[config.mk]
export PLATFORM = asap7
export DESIGN_NAME = bus_grant_ctrl
export DESIGN_NICKNAME = d
export VERILOG_FILES = /design/src/rtl/bus_grant_ctrl.sv
export SDC_FILE = /design/constraint.sdc
export NUM_CORES = 1
export LEC_CHECK = 0
export BUFFER_PORTS_ARGS = -buffer_cell BUFx2_ASAP7_75t_R
export CAP_MARGIN = 40
export CORE_MARGIN = 1
export CORE_UTILIZATION = 55
export CORNER = BC
export DETAILED_ROUTE_END_ITERATION = 10
export PLACE_DENSITY = 0.77
export SLEW_MARGIN = 20
export SYNTH_ARGS = -nofsm -noshare
export SYNTH_HDL_FRONTEND = slang
export SYNTH_SLANG_ARGS = --single-unit
export TNS_END_PERCENT = 50
[constraint.sdc]
# times in ps, capacitances in fF
create_clock -name clk -period 280 [get_ports clk]
set_input_delay 56 -clock clk [delete_from_list [all_inputs] [get_ports clk]]
set_output_delay 56 -clock clk [all_outputs]
set_load 1 [all_outputs]
[src/rtl/bus_grant_ctrl.sv]
// Shared-bus grant controller: fixed-priority or round-robin arbitration.
// Each grant is held until done/req-drop/hold-limit, then one dead cycle follows.
module bus_grant_ctrl #(
    parameter int unsigned N        = 4,
    parameter int unsigned HOLD_MAX = 16
) (
    input  logic                 clk,
    input  logic                 rst,
    input  logic                 mode,
    input  logic [N-1:0]         req,
    input  logic [N-1:0]         done,
    output logic [N-1:0]         gnt,
    output logic                 busy,
    output logic [$clog2(N)-1:0] owner,
    output logic                 timeout
);

    localparam int unsigned OW = $clog2(N);
    localparam int unsigned HW = $clog2(HOLD_MAX);

    typedef enum logic [1:0] {
        S_IDLE  = 2'd0,
        S_GRANT = 2'd1,
        S_GAP   = 2'd2
    } state_t;

    state_t          r_state;
    state_t          w_state_nxt;
    logic [N-1:0]    r_gnt;
    logic [N-1:0]    w_gnt_nxt;
    logic [OW-1:0]   r_owner;
    logic [OW-1:0]   w_owner_nxt;
    logic [OW-1:0]   r_ptr;
    logic [OW-1:0]   w_ptr_nxt;
    logic [HW-1:0]   r_cnt;
    logic [HW-1:0]   w_cnt_nxt;
    logic            r_busy;
    logic            r_timeout;
    logic            w_timeout_nxt;
    logic            w_found;
    logic [OW-1:0]   w_win;
    logic            w_rel_norm;
    logic            w_rel_to;

    // Winner search: lowest index in fixed mode, from r_ptr+1 upward in RR mode.
    always_comb begin
        int unsigned   idx;
        logic [OW-1:0] cand;
        w_found = 1'b0;
        w_win   = '0;
        for (int unsigned i = 0; i < N; i++) begin
            idx  = mode ? ((32'(r_ptr) + 32'd1 + i) % N) : i;
            cand = OW'(idx);
            if (!w_found && req[cand]) begin
                w_found = 1'b1;
                w_win   = cand;
            end
        end
    end

    assign w_rel_norm = done[r_owner] | ~req[r_owner];
    assign w_rel_to   = (r_cnt == HW'(HOLD_MAX - 1));

    always_comb begin
        w_state_nxt   = r_state;
        w_gnt_nxt     = r_gnt;
        w_owner_nxt   = r_owner;
        w_ptr_nxt     = r_ptr;
        w_cnt_nxt     = r_cnt;
        w_timeout_nxt = 1'b0;
        case (r_state)
            S_IDLE, S_GAP: begin
                w_gnt_nxt = '0;
                if (w_found) begin
                    w_gnt_nxt[w_win] = 1'b1;
                    w_owner_nxt      = w_win;
                    w_ptr_nxt        = w_win;
                    w_cnt_nxt        = '0;
                    w_state_nxt      = S_GRANT;
                end else begin
                    w_state_nxt = S_IDLE;
                end
            end
            S_GRANT: begin
                if (w_rel_norm || w_rel_to) begin
                    w_gnt_nxt     = '0;
                    w_state_nxt   = S_GAP;
                    // Forced revoke is flagged only when no normal release coincides.
                    w_timeout_nxt = w_rel_to & ~w_rel_norm;
                end else begin
                    w_cnt_nxt = r_cnt + HW'(1);
                end
            end
            default: begin
                w_gnt_nxt   = '0;
                w_state_nxt = S_IDLE;
            end
        endcase
    end

    always_ff @(posedge clk) begin
        if (rst) begin
            r_state   <= S_IDLE;
            r_gnt     <= '0;
            r_busy    <= 1'b0;
            r_owner   <= '0;
            r_ptr     <= OW'(N - 1);
            r_cnt     <= '0;
            r_timeout <= 1'b0;
        end else begin
            r_state   <= w_state_nxt;
            r_gnt     <= w_gnt_nxt;
            r_busy    <= |w_gnt_nxt;
            r_owner   <= w_owner_nxt;
            r_ptr     <= w_ptr_nxt;
            r_cnt     <= w_cnt_nxt;
            r_timeout <= w_timeout_nxt;
        end
    end

    assign gnt     = r_gnt;
    assign busy    = r_busy;
    assign owner   = r_owner;
    assign timeout = r_timeout;

endmodule

==> flow_summary_export.csv, run 1 <==
group,metric,value,unit
sta,tightest_slew,57.54,ps
clocking,hold_buffers,0,
drt,vias,1238,
clocking,clk_latency,33,ps
power,switching_share,0.3383,
synth,synth_compound_area_frac,0.2751,
sta,timing.setup.tns,0,ps
synth,netlist_instances,134,
sta,relSlewSlack,0.8202,
power,switchingPower,0.08376,mW
synth,synth_top_area_frac,0.2944,
drt,ant_nets,0,
cells_and_area,drive_above_1_share,0.3133,
clocking,cts_tree,"built",
floorplanning,fp-row-count,19,
global_routing,grt_usage,0.07007,
cells_and_area,antennaDiodeCount,0,
synth,synth.yosys.seq_area_share,0.2944,
global_routing,overflow,0,
synth,synth-xor-area-share,0.01012,
job,cap_violations,0,
synth,synthAdderAreaFrac,0,
cells_and_area,fin_nets,162,
power,p_leak,10.50,nW
run_status,status,"complete, no violations",
power,pwr-share-seq,0.425,
floorplanning,start_util,0.5838,
clocking,cts_made_buffers,3,
power,power_density,13760,nW/µm²
global_routing,grt_max_degree,12,
power,power,0.2476,mW
synth,synth.area.top_cells,"DFFHQNx1, OR3x1, AND2x2",
setup_path,cp_max_fo,8,
global_routing,grt_pass1_wl,474,µm
drt,drc,0,
power,p_comb_frac,0.367,
setup_path,cp.arrival,247,ps
clocking,cts_root_buf,"BUFx2",
synth,ys_seq_elements,16,
setup_path,setup.worst_path.start_class,"flip-flop",
sta,drv_slew,0,
clocking,postCtsSetupBuffers,0,
clocking,path_clk_slew,21,ps
floorplanning,core,27.15,µm²
sta,period_share,0.7936,
place,finalWeightedCongestion,0.5190,
drt,wl,287,µm
clocking,cts_resized,0,
floorplanning,die_width,7.367,µm
sta,clock_skew,2.408,ps
drt,drt-pass1-iter-count,2,
synth,synth_comb_area_leader,"simple AND/OR/NAND/NOR gates",
clocking,cts.path.max_buffers,2,
setup_path,critPathKind,"reg2reg",
synth,synth_area,15.85,µm²
cells_and_area,area_growth,13.53,%
global_routing,grt_pass1_vias,1121,
setup_path,endpoint_kind,"flip-flop",
place,port_buffers,18,
sta,rsz0062_at_grt,"false",
floorplanning,die_y,7.367,µm
power,internal_power,0.1639,mW
sta,hold_viol,0,
power,peakVddDrop,5741,µV
sta,final.min_clock_period,222.2,ps
sta,setup_violations,0,
floorplanning,die_area,54.27,µm²
drt,via_per_inst,6.585,
clocking,cts_sinks,16,
clocking,cts_max_level,1,
synth,yosys_warnings,1,
synth,synth_simple_gate_area_frac,0.3293,
synth,synth.largest_area_cell,"DFFHQNx1",
place,dp_hpwl,230.7,µm
hold_path,hold_path.class,"in2reg",
synth,synth_nets,145,
power,power_frac_clock,0.208,
drt,wl_per_cell,1.527,µm
synth,avgSynthCellArea,0.1183,µm²
setup_path,crit_required,305,ps
floorplanning,pin_count,19,
synth,synth.distinct_cells,31,
sta,fmax,4500,MHz
drt,drtIter0Drc,43,
-- worst paths after layout --
kind	slack, ps	cells past startpoint	endpoint	start
hold / removal	38	2	gnt[0]	rst
hold reg to reg	41	1	r_cnt[2]	r_cnt[2]
setup / recovery	58	7	gnt[0]	r_ptr[0]
setup reg to reg	58	7	gnt[0]	r_ptr[0]
-- layer usage --
layer  wire length, µm  share of wire  GRT usage
M5                   4          0.014    0.01152
M2                 117           0.41     0.1595
M6                   0              0          0
M7                   0              0          0
M4                  30           0.10    0.03945
M3                 135           0.47     0.1320
-- critical path, cell delays in order (launching register included) --
cell	delay [ps]
DFFHQNx1	60
AND2x4	27
AO32x1	23
AO21x2	22
OR3x1	21
OA31x2	26
OR3x1	24
AOI21x1	9
-- cells in the final DEF (no fill, tap or decap), drive strengths merged --
master  synthesis  routed
BUF             6      22
INV            19      19
DFFHQN         16      16
OR3            13      13
AND2           13      13
AO21           11      11
NOR2            8       8
NAND2           8       8
AND3            5       5
OA21            5       5
AO32            4       4
AND4            3       3
AOI21           3       3
NAND3           2       2
OAI21           2       2
AND5            2       2
OA211           2       2
AO221           2       2
AOI211          2       2
OR2             1       1
OR4             1       1
XOR2            1       1
AOI22           1       1
OA31            1       1
AOI221          1       1
AO211           1       1
OAI22           1       1
-- layout make-up --
cell class	instances	area, µm²
multi-input combinational	93	9.739
fill	147	9.156
sequential	16	4.666
timing repair buffer	18	1.312
tap	38	1.108
inverter	19	0.8311
clock buffer	4	0.3353
-- flip-flops by register name, indices dropped and copies added, names as in the netlist --
name and count:
r_ptr 2, r_cnt 4, timeout 1, r_state 2, gnt 4, busy 1, owner 2
-- synthesized netlist by cell type, drive strengths merged --
library cell,count
AND2,13
AND3,5
AND4,3
AND5,2
AO21,11
AO211,1
AO221,2
AO32,4
AOI21,3
AOI211,2
AOI22,1
AOI221,1
BUF,6
DFFHQN,16
INV,19
NAND2,8
NAND3,2
NOR2,8
OA21,5
OA211,2
OA31,1
OAI21,2
OAI22,1
OR2,1
OR3,13
OR4,1
XOR2,1
-- power groups by stage --
stage / Clock, mW / Combinational, mW / Sequential (mW)
6_report: 0.0515 / 0.0908 / 0.105
5_1_grt: 0.0540 / 0.0948 / 0.106
4_1_cts: 0.0516 / 0.0907 / 0.105
3_5_place_dp: 0 / 0.0905 / 0.108
3_3_place_gp: 0 / 0.0897 / 0.108
2_1_floorplan: 0 / 0.0839 / 0.104
-- logic make-up (layout without fill, tap and decap cells) --
kind of cell,after synthesis,count (layout)
simple gates,56,56
compound gates,36,36
buf+inv,25,41
flops,16,16
xor+xnor,1,1
-- metrics by stage --
stage | cells | util | instance area [µm²] | hold WS, ps | setup WS, ps
2_1_floorplan | 134 | - | 15.85 | 38.94 | 61.76
3_3_place_gp | 184 | 0.6504 | 17.66 | 40.27 | 33.92
3_5_place_dp | 184 | 0.6504 | 17.66 | 40.64 | 33.34
4_1_cts | 188 | 0.6627 | 17.99 | 36.88 | 60.31
5_1_grt | 188 | 0.6627 | 17.99 | 37.36 | 52.90
6_report | 188 | 0.6627 | 17.99 | 37.90 | 57.78
No activity file was read; power rests on OpenSTA's default activity.
==> run 2, diff against run 1 <==
==> constraint.sdc (replaced) <==
# times in ps, capacitances in fF
create_clock -name clk -period 229 [get_ports clk]
set_input_delay 45.8 -clock clk [delete_from_list [all_inputs] [get_ports clk]]
set_output_delay 45.8 -clock clk [all_outputs]
set_load 1 [all_outputs]
==> flow_summary_export.csv, run 2 (same netlist as run 1, synthesis figures left out) <==
group,metric,value,unit
place,post-place-ws,-0.1583,ps
place,finalWeightedCongestion,0.4995,
setup_path,path_cells,"AND2x4 -> AO32x1 -> AO21x2 -> OR3x1 -> OA31x2 -> OR3x1 -> AOI21x1",
setup_path,crit_required,253,ps
sta,tightest_slew,55.51,ps
setup_path,cp_slowest_stage_delay,58,ps
job,cap_violations,0,
run_status,status,"complete, no violations",
setup_path,regToRegSetupSlack,11,ps
floorplanning,die_area,54.27,µm²
floorplanning,fp-row-count,19,
power,p_leak,10.93,nW
floorplanning,start_util,0.5838,
cells_and_area,final_common_cell,"BUFx2",
place,port_buffers,18,
sta,fmax,4587,MHz
clocking,postCtsSetupBuffers,0,
setup_path,cp_max_fo,7,
clocking,cts_tree,"built",
global_routing,grt_max_degree,12,
global_routing,grt_pass1_wl,517,µm
drt,wl_per_cell,1.596,µm
hold_path,min_to,"gnt[0]",
clocking,cts.path.max_buffers,2,
clocking,path_clk_slew,21,ps
floorplanning,die_width,7.367,µm
power,power_density,16760,nW/µm²
drt,drtIter0Drc,25,
setup_path,rr_startpoint,"r_ptr[0]",
sta,final.min_clock_period,218.0,ps
clocking,hold_buffers,0,
power,power,0.3089,mW
cells_and_area,final_util,0.6788,
clocking,cts_max_level,1,
floorplanning,core,27.15,µm²
sta,hold_viol,0,
cells_and_area,fin_nets,167,
global_routing,grt_usage,0.07623,
clocking,cts_resized,0,
setup_path,critPathKind,"reg2reg",
sta,clock_skew,2.151,ps
global_routing,overflow,0,
setup_path,crit_top_cell,"OR3x1",
sta,drv_slew,0,
clocking,clk_latency,32,ps
sta,relSlewSlack,0.8265,
cells_and_area,mostFrequentLayoutCells,"BUFx2, INVx1, DFFHQNx1, OR3x1, AND2x2",
drt,wl,308,µm
cells_and_area,drive_above_1_share,0.3355,
cells_and_area,area_growth,16.29,%
setup_path,endpoint_kind,"flip-flop",
place,dp_hpwl,249.9,µm
cells_and_area,antennaDiodeCount,0,
floorplanning,die_y,7.367,µm
drt,drt-pass1-iter-count,2,
hold_path,hold_path.class,"in2reg",
sta,fin_ws,10.99,ps
sta,rsz0062_at_grt,"false",
clocking,cts_root_buf,"BUFx2",
drt,ant_nets,0,
drt,via_per_inst,6.425,
setup_path,cpMaxStageDelayCell,"DFFHQNx1",
hold_path,hold_start,"rst",
sta,period_share,0.9520,
setup_path,reg2reg_to,"gnt[0]",
sta,whs,28.30,ps
sta,timing.setup.tns,0,ps
drt,drc,0,
setup_path,cp.buffers_inverters,0,
hold_path,whs_path_depth,2,
clocking,cts_made_buffers,3,
sta,setup_violations,0,
setup_path,setup.worst_path.start_class,"flip-flop",
drt,vias,1240,
floorplanning,pin_count,19,
setup_path,reg2reg_depth,7,
setup_path,critPathTopFamily,"compound AO/OA/AOI/OAI gates",
global_routing,grt_pass1_vias,1179,
clocking,cts_sinks,16,
power,peakVddDrop,7604,µV
setup_path,cp.arrival,242,ps
cells_and_area,fillers,162,
## run 2: power breakdown
group	switching (mW)	internal [mW]
clock	0.0343	0.0282
combinational	0.0610	0.0574
sequential	0.00892	0.119
## run 2: cell type report
type	count	area, µm²	share of cell area
well taps	38	1.108	0.06013
multi-input cells	93	9.739	0.5285
repair buffers	23	1.750	0.09494
clock buffers	4	0.3353	0.01820
flip-flops and latches	16	4.666	0.2532
inverters	19	0.8311	0.04509
## run 2: metrics by stage
| stage | std cells | instance area, µm² |
|---|---|---|
| 3_3_place_gp | 189 | 18.09 |
| 2_1_floorplan | 134 | 15.85 |
| 6_report | 193 | 18.43 |
| 4_1_cts | 193 | 18.43 |
| 5_1_grt | 193 | 18.43 |
| 3_5_place_dp | 189 | 18.09 |
## run 2: worst max path at each step
stage | startpoint | cells past startpoint | end | slack, ps
2_1_floorplan | mode | 8 | gnt[0] | 21
3_3_place_gp | mode | 8 | gnt[3] | 4
3_5_place_dp | mode | 8 | gnt[3] | -0.2
4_1_cts | r_ptr[0] | 7 | gnt[0] | 11
5_1_grt | r_ptr[0] | 7 | gnt[0] | 4
6_report | r_ptr[0] | 7 | gnt[0] | 11
## run 2: layer usage
metal	wire [µm]	vias to the layer above	track usage
M7	0	-	0
M6	0	0	0
M5	4	0	0.01564
M4	36	9	0.02979
M3	153	74	0.1539
M2	114	647	0.1704
M1	-	510	-
==> run 3, diff against run 2 <==
==> constraint.sdc (replaced) <==
# times in ps, capacitances in fF
create_clock -name clk -period 240 [get_ports clk]
set_input_delay 48 -clock clk [delete_from_list [all_inputs] [get_ports clk]]
set_output_delay 48 -clock clk [all_outputs]
set_load 1 [all_outputs]
==> flow_summary_export.csv, run 3 (same netlist as run 1, synthesis figures left out) <==
group,metric,value,unit
run_status,status,"complete, no violations",
drt,vias,1219,
setup_path,critPathLaunch,"r_ptr[0]",
clocking,cts_sinks,16,
sta,final.min_clock_period,220.6,ps
floorplanning,die_area,54.27,µm²
cells_and_area,final_util,0.6660,
cells_and_area,mostFrequentLayoutCells,"BUFx2, INVx1, DFFHQNx1, OR3x1, AND2x2",
sta,relSlewSlack,0.8168,
cells_and_area,drive_above_1_share,0.3179,
power,power_density,16020,nW/µm²
power,p_comb_frac,0.369,
job,cap_violations,0,
sta,setup_violations,0,
cells_and_area,fillers,153,
setup_path,crit_top_cell,"OR3x1",
drt,wl_per_cell,1.534,µm
drt,wl,290,µm
sta,drv_slew,0,
setup_path,critPathKind,"reg2reg",
global_routing,grt_max_degree,12,
floorplanning,fp-row-count,19,
cells_and_area,register_area,4.666,µm²
power,peakVddDrop,6787,µV
setup_path,cp_slowest_stage_delay,60,ps
sta,fin_ws,19.38,ps
global_routing,grt_pass1_wl,482,µm
drt,drt-pass1-iter-count,3,
power,switching_share,0.3374,
global_routing,grt_pass1_vias,1121,
floorplanning,start_util,0.5838,
setup_path,cp.buffers_inverters,0,
clocking,clk_latency,33,ps
hold_path,hold_start,"rst",
floorplanning,die_y,7.367,µm
sta,tightest_slew,58.63,ps
setup_path,endpoint_kind,"flip-flop",
setup_path,regToRegSetupSlack,19,ps
place,dp_hpwl,237,µm
sta,fmax,4533,MHz
clocking,cts.path.max_buffers,2,
clocking,cts_resized,0,
drt,via_per_inst,6.450,
clocking,path_clk_slew,20,ps
setup_path,cp_max_fo,8,
cells_and_area,fin_nets,163,
sta,clock_skew,2.642,ps
cells_and_area,final_cells,189,
clocking,cts_root_buf,"BUFx2",
clocking,cts_max_level,1,
sta,hold_viol,0,
clocking,cts_tree,"built",
floorplanning,core,27.15,µm²
power,power_frac_clock,0.206,
setup_path,crit_required,264,ps
cells_and_area,multiInputGateArea,9.739,µm²
drt,ant_nets,0,
power,switchingPower,0.09773,mW
setup_path,critPathTopFamily,"compound AO/OA/AOI/OAI gates",
drt,drtIter0Drc,16,
sta,rsz0062_at_grt,"false",
cells_and_area,final_common_cell,"BUFx2",
place,finalWeightedCongestion,0.5179,
floorplanning,pin_count,19,
setup_path,setup.worst_path.start_class,"flip-flop",
sta,period_share,0.9193,
sta,timing.setup.tns,0,ps
global_routing,overflow,0,
power,p_leak,10.59,nW
clocking,hold_buffers,0,
place,post-place-ws,9.161,ps
hold_path,min_to,"gnt[0]",
power,power,0.2897,mW
power,internal_power,0.1919,mW
drt,drc,0,
clocking,postCtsSetupBuffers,0,
hold_path,hold_path.class,"in2reg",
setup_path,reg2reg_to,"gnt[0]",
hold_path,whs_path_depth,2,
place,port_buffers,18,
setup_path,path_cells,"AND2x4 -> AO32x1 -> AO21x2 -> OR3x1 -> OA31x2 -> OR3x1 -> AOI21x1",
global_routing,grt_usage,0.07091,
setup_path,cpMaxStageDelayCell,"DFFHQNx1",
setup_path,reg2reg_depth,7,
setup_path,cp.arrival,245,ps
cells_and_area,antennaDiodeCount,0,
place,placedCellCount,185,
power,pwr-share-seq,0.425,
cells_and_area,area_growth,14.08,%
clocking,cts_made_buffers,3,
floorplanning,die_width,7.367,µm
setup_path,rr_startpoint,"r_ptr[0]",
## run 3: cell count changes in the layout (fill, tap and decap cells not counted)
| cell | before | now |
|---|---|---|
| BUFx3 | 5 | 1 |
## run 3: layout make-up
type	count	area share
multi-input cells	93	0.5387
flip-flops and latches	16	0.2581
repair buffers	19	0.07742
well taps	38	0.06129
inverters	19	0.04597
clock buffers	4	0.01855
## run 3: through the flow
step,hold WS [ps],area (µm²)
3_3_place_gp,40.16,17.74
5_1_grt,29.76,18.08
2_1_floorplan,38.94,15.85
6_report,29.93,18.08
4_1_cts,29.88,18.08
3_5_place_dp,42.35,17.74
## run 3: metal layers
layer	global-route usage	up-vias	wire length, µm
M7	0	-	0
M6	0	0	0
M5	0.01235	0	3
M4	0.03623	14	31
M3	0.1381	62	135
M2	0.1588	641	119
M1	-	502	-
## run 3: worst max-delay path by stage
stage                  end  slack, ps  depth (start not counted)
floorplan           gnt[0]         30                          8
global placement    gnt[3]         11                          8
detailed placement  gnt[3]          9                          8
CTS                 gnt[0]         19                          7
global route        gnt[0]         13                          7
finish              gnt[0]         19                          7
## run 3: power by group through the flow
stage               registers, mW  clock network [mW]  logic (mW)
global route                0.124              0.0630       0.111
global placement            0.127                   0       0.106
detailed placement          0.127                   0       0.107
finish                      0.123              0.0597       0.107
CTS                         0.123              0.0601       0.107
floorplan                   0.121                   0      0.0978
## run 3: worst register-to-register path: stages, from the launching register on
cell,delay (ps)
DFFHQNx1,60
AND2x4,29
AO32x1,23
AO21x2,22
OR3x1,21
OA31x2,26
OR3x1,24
AOI21x1,9
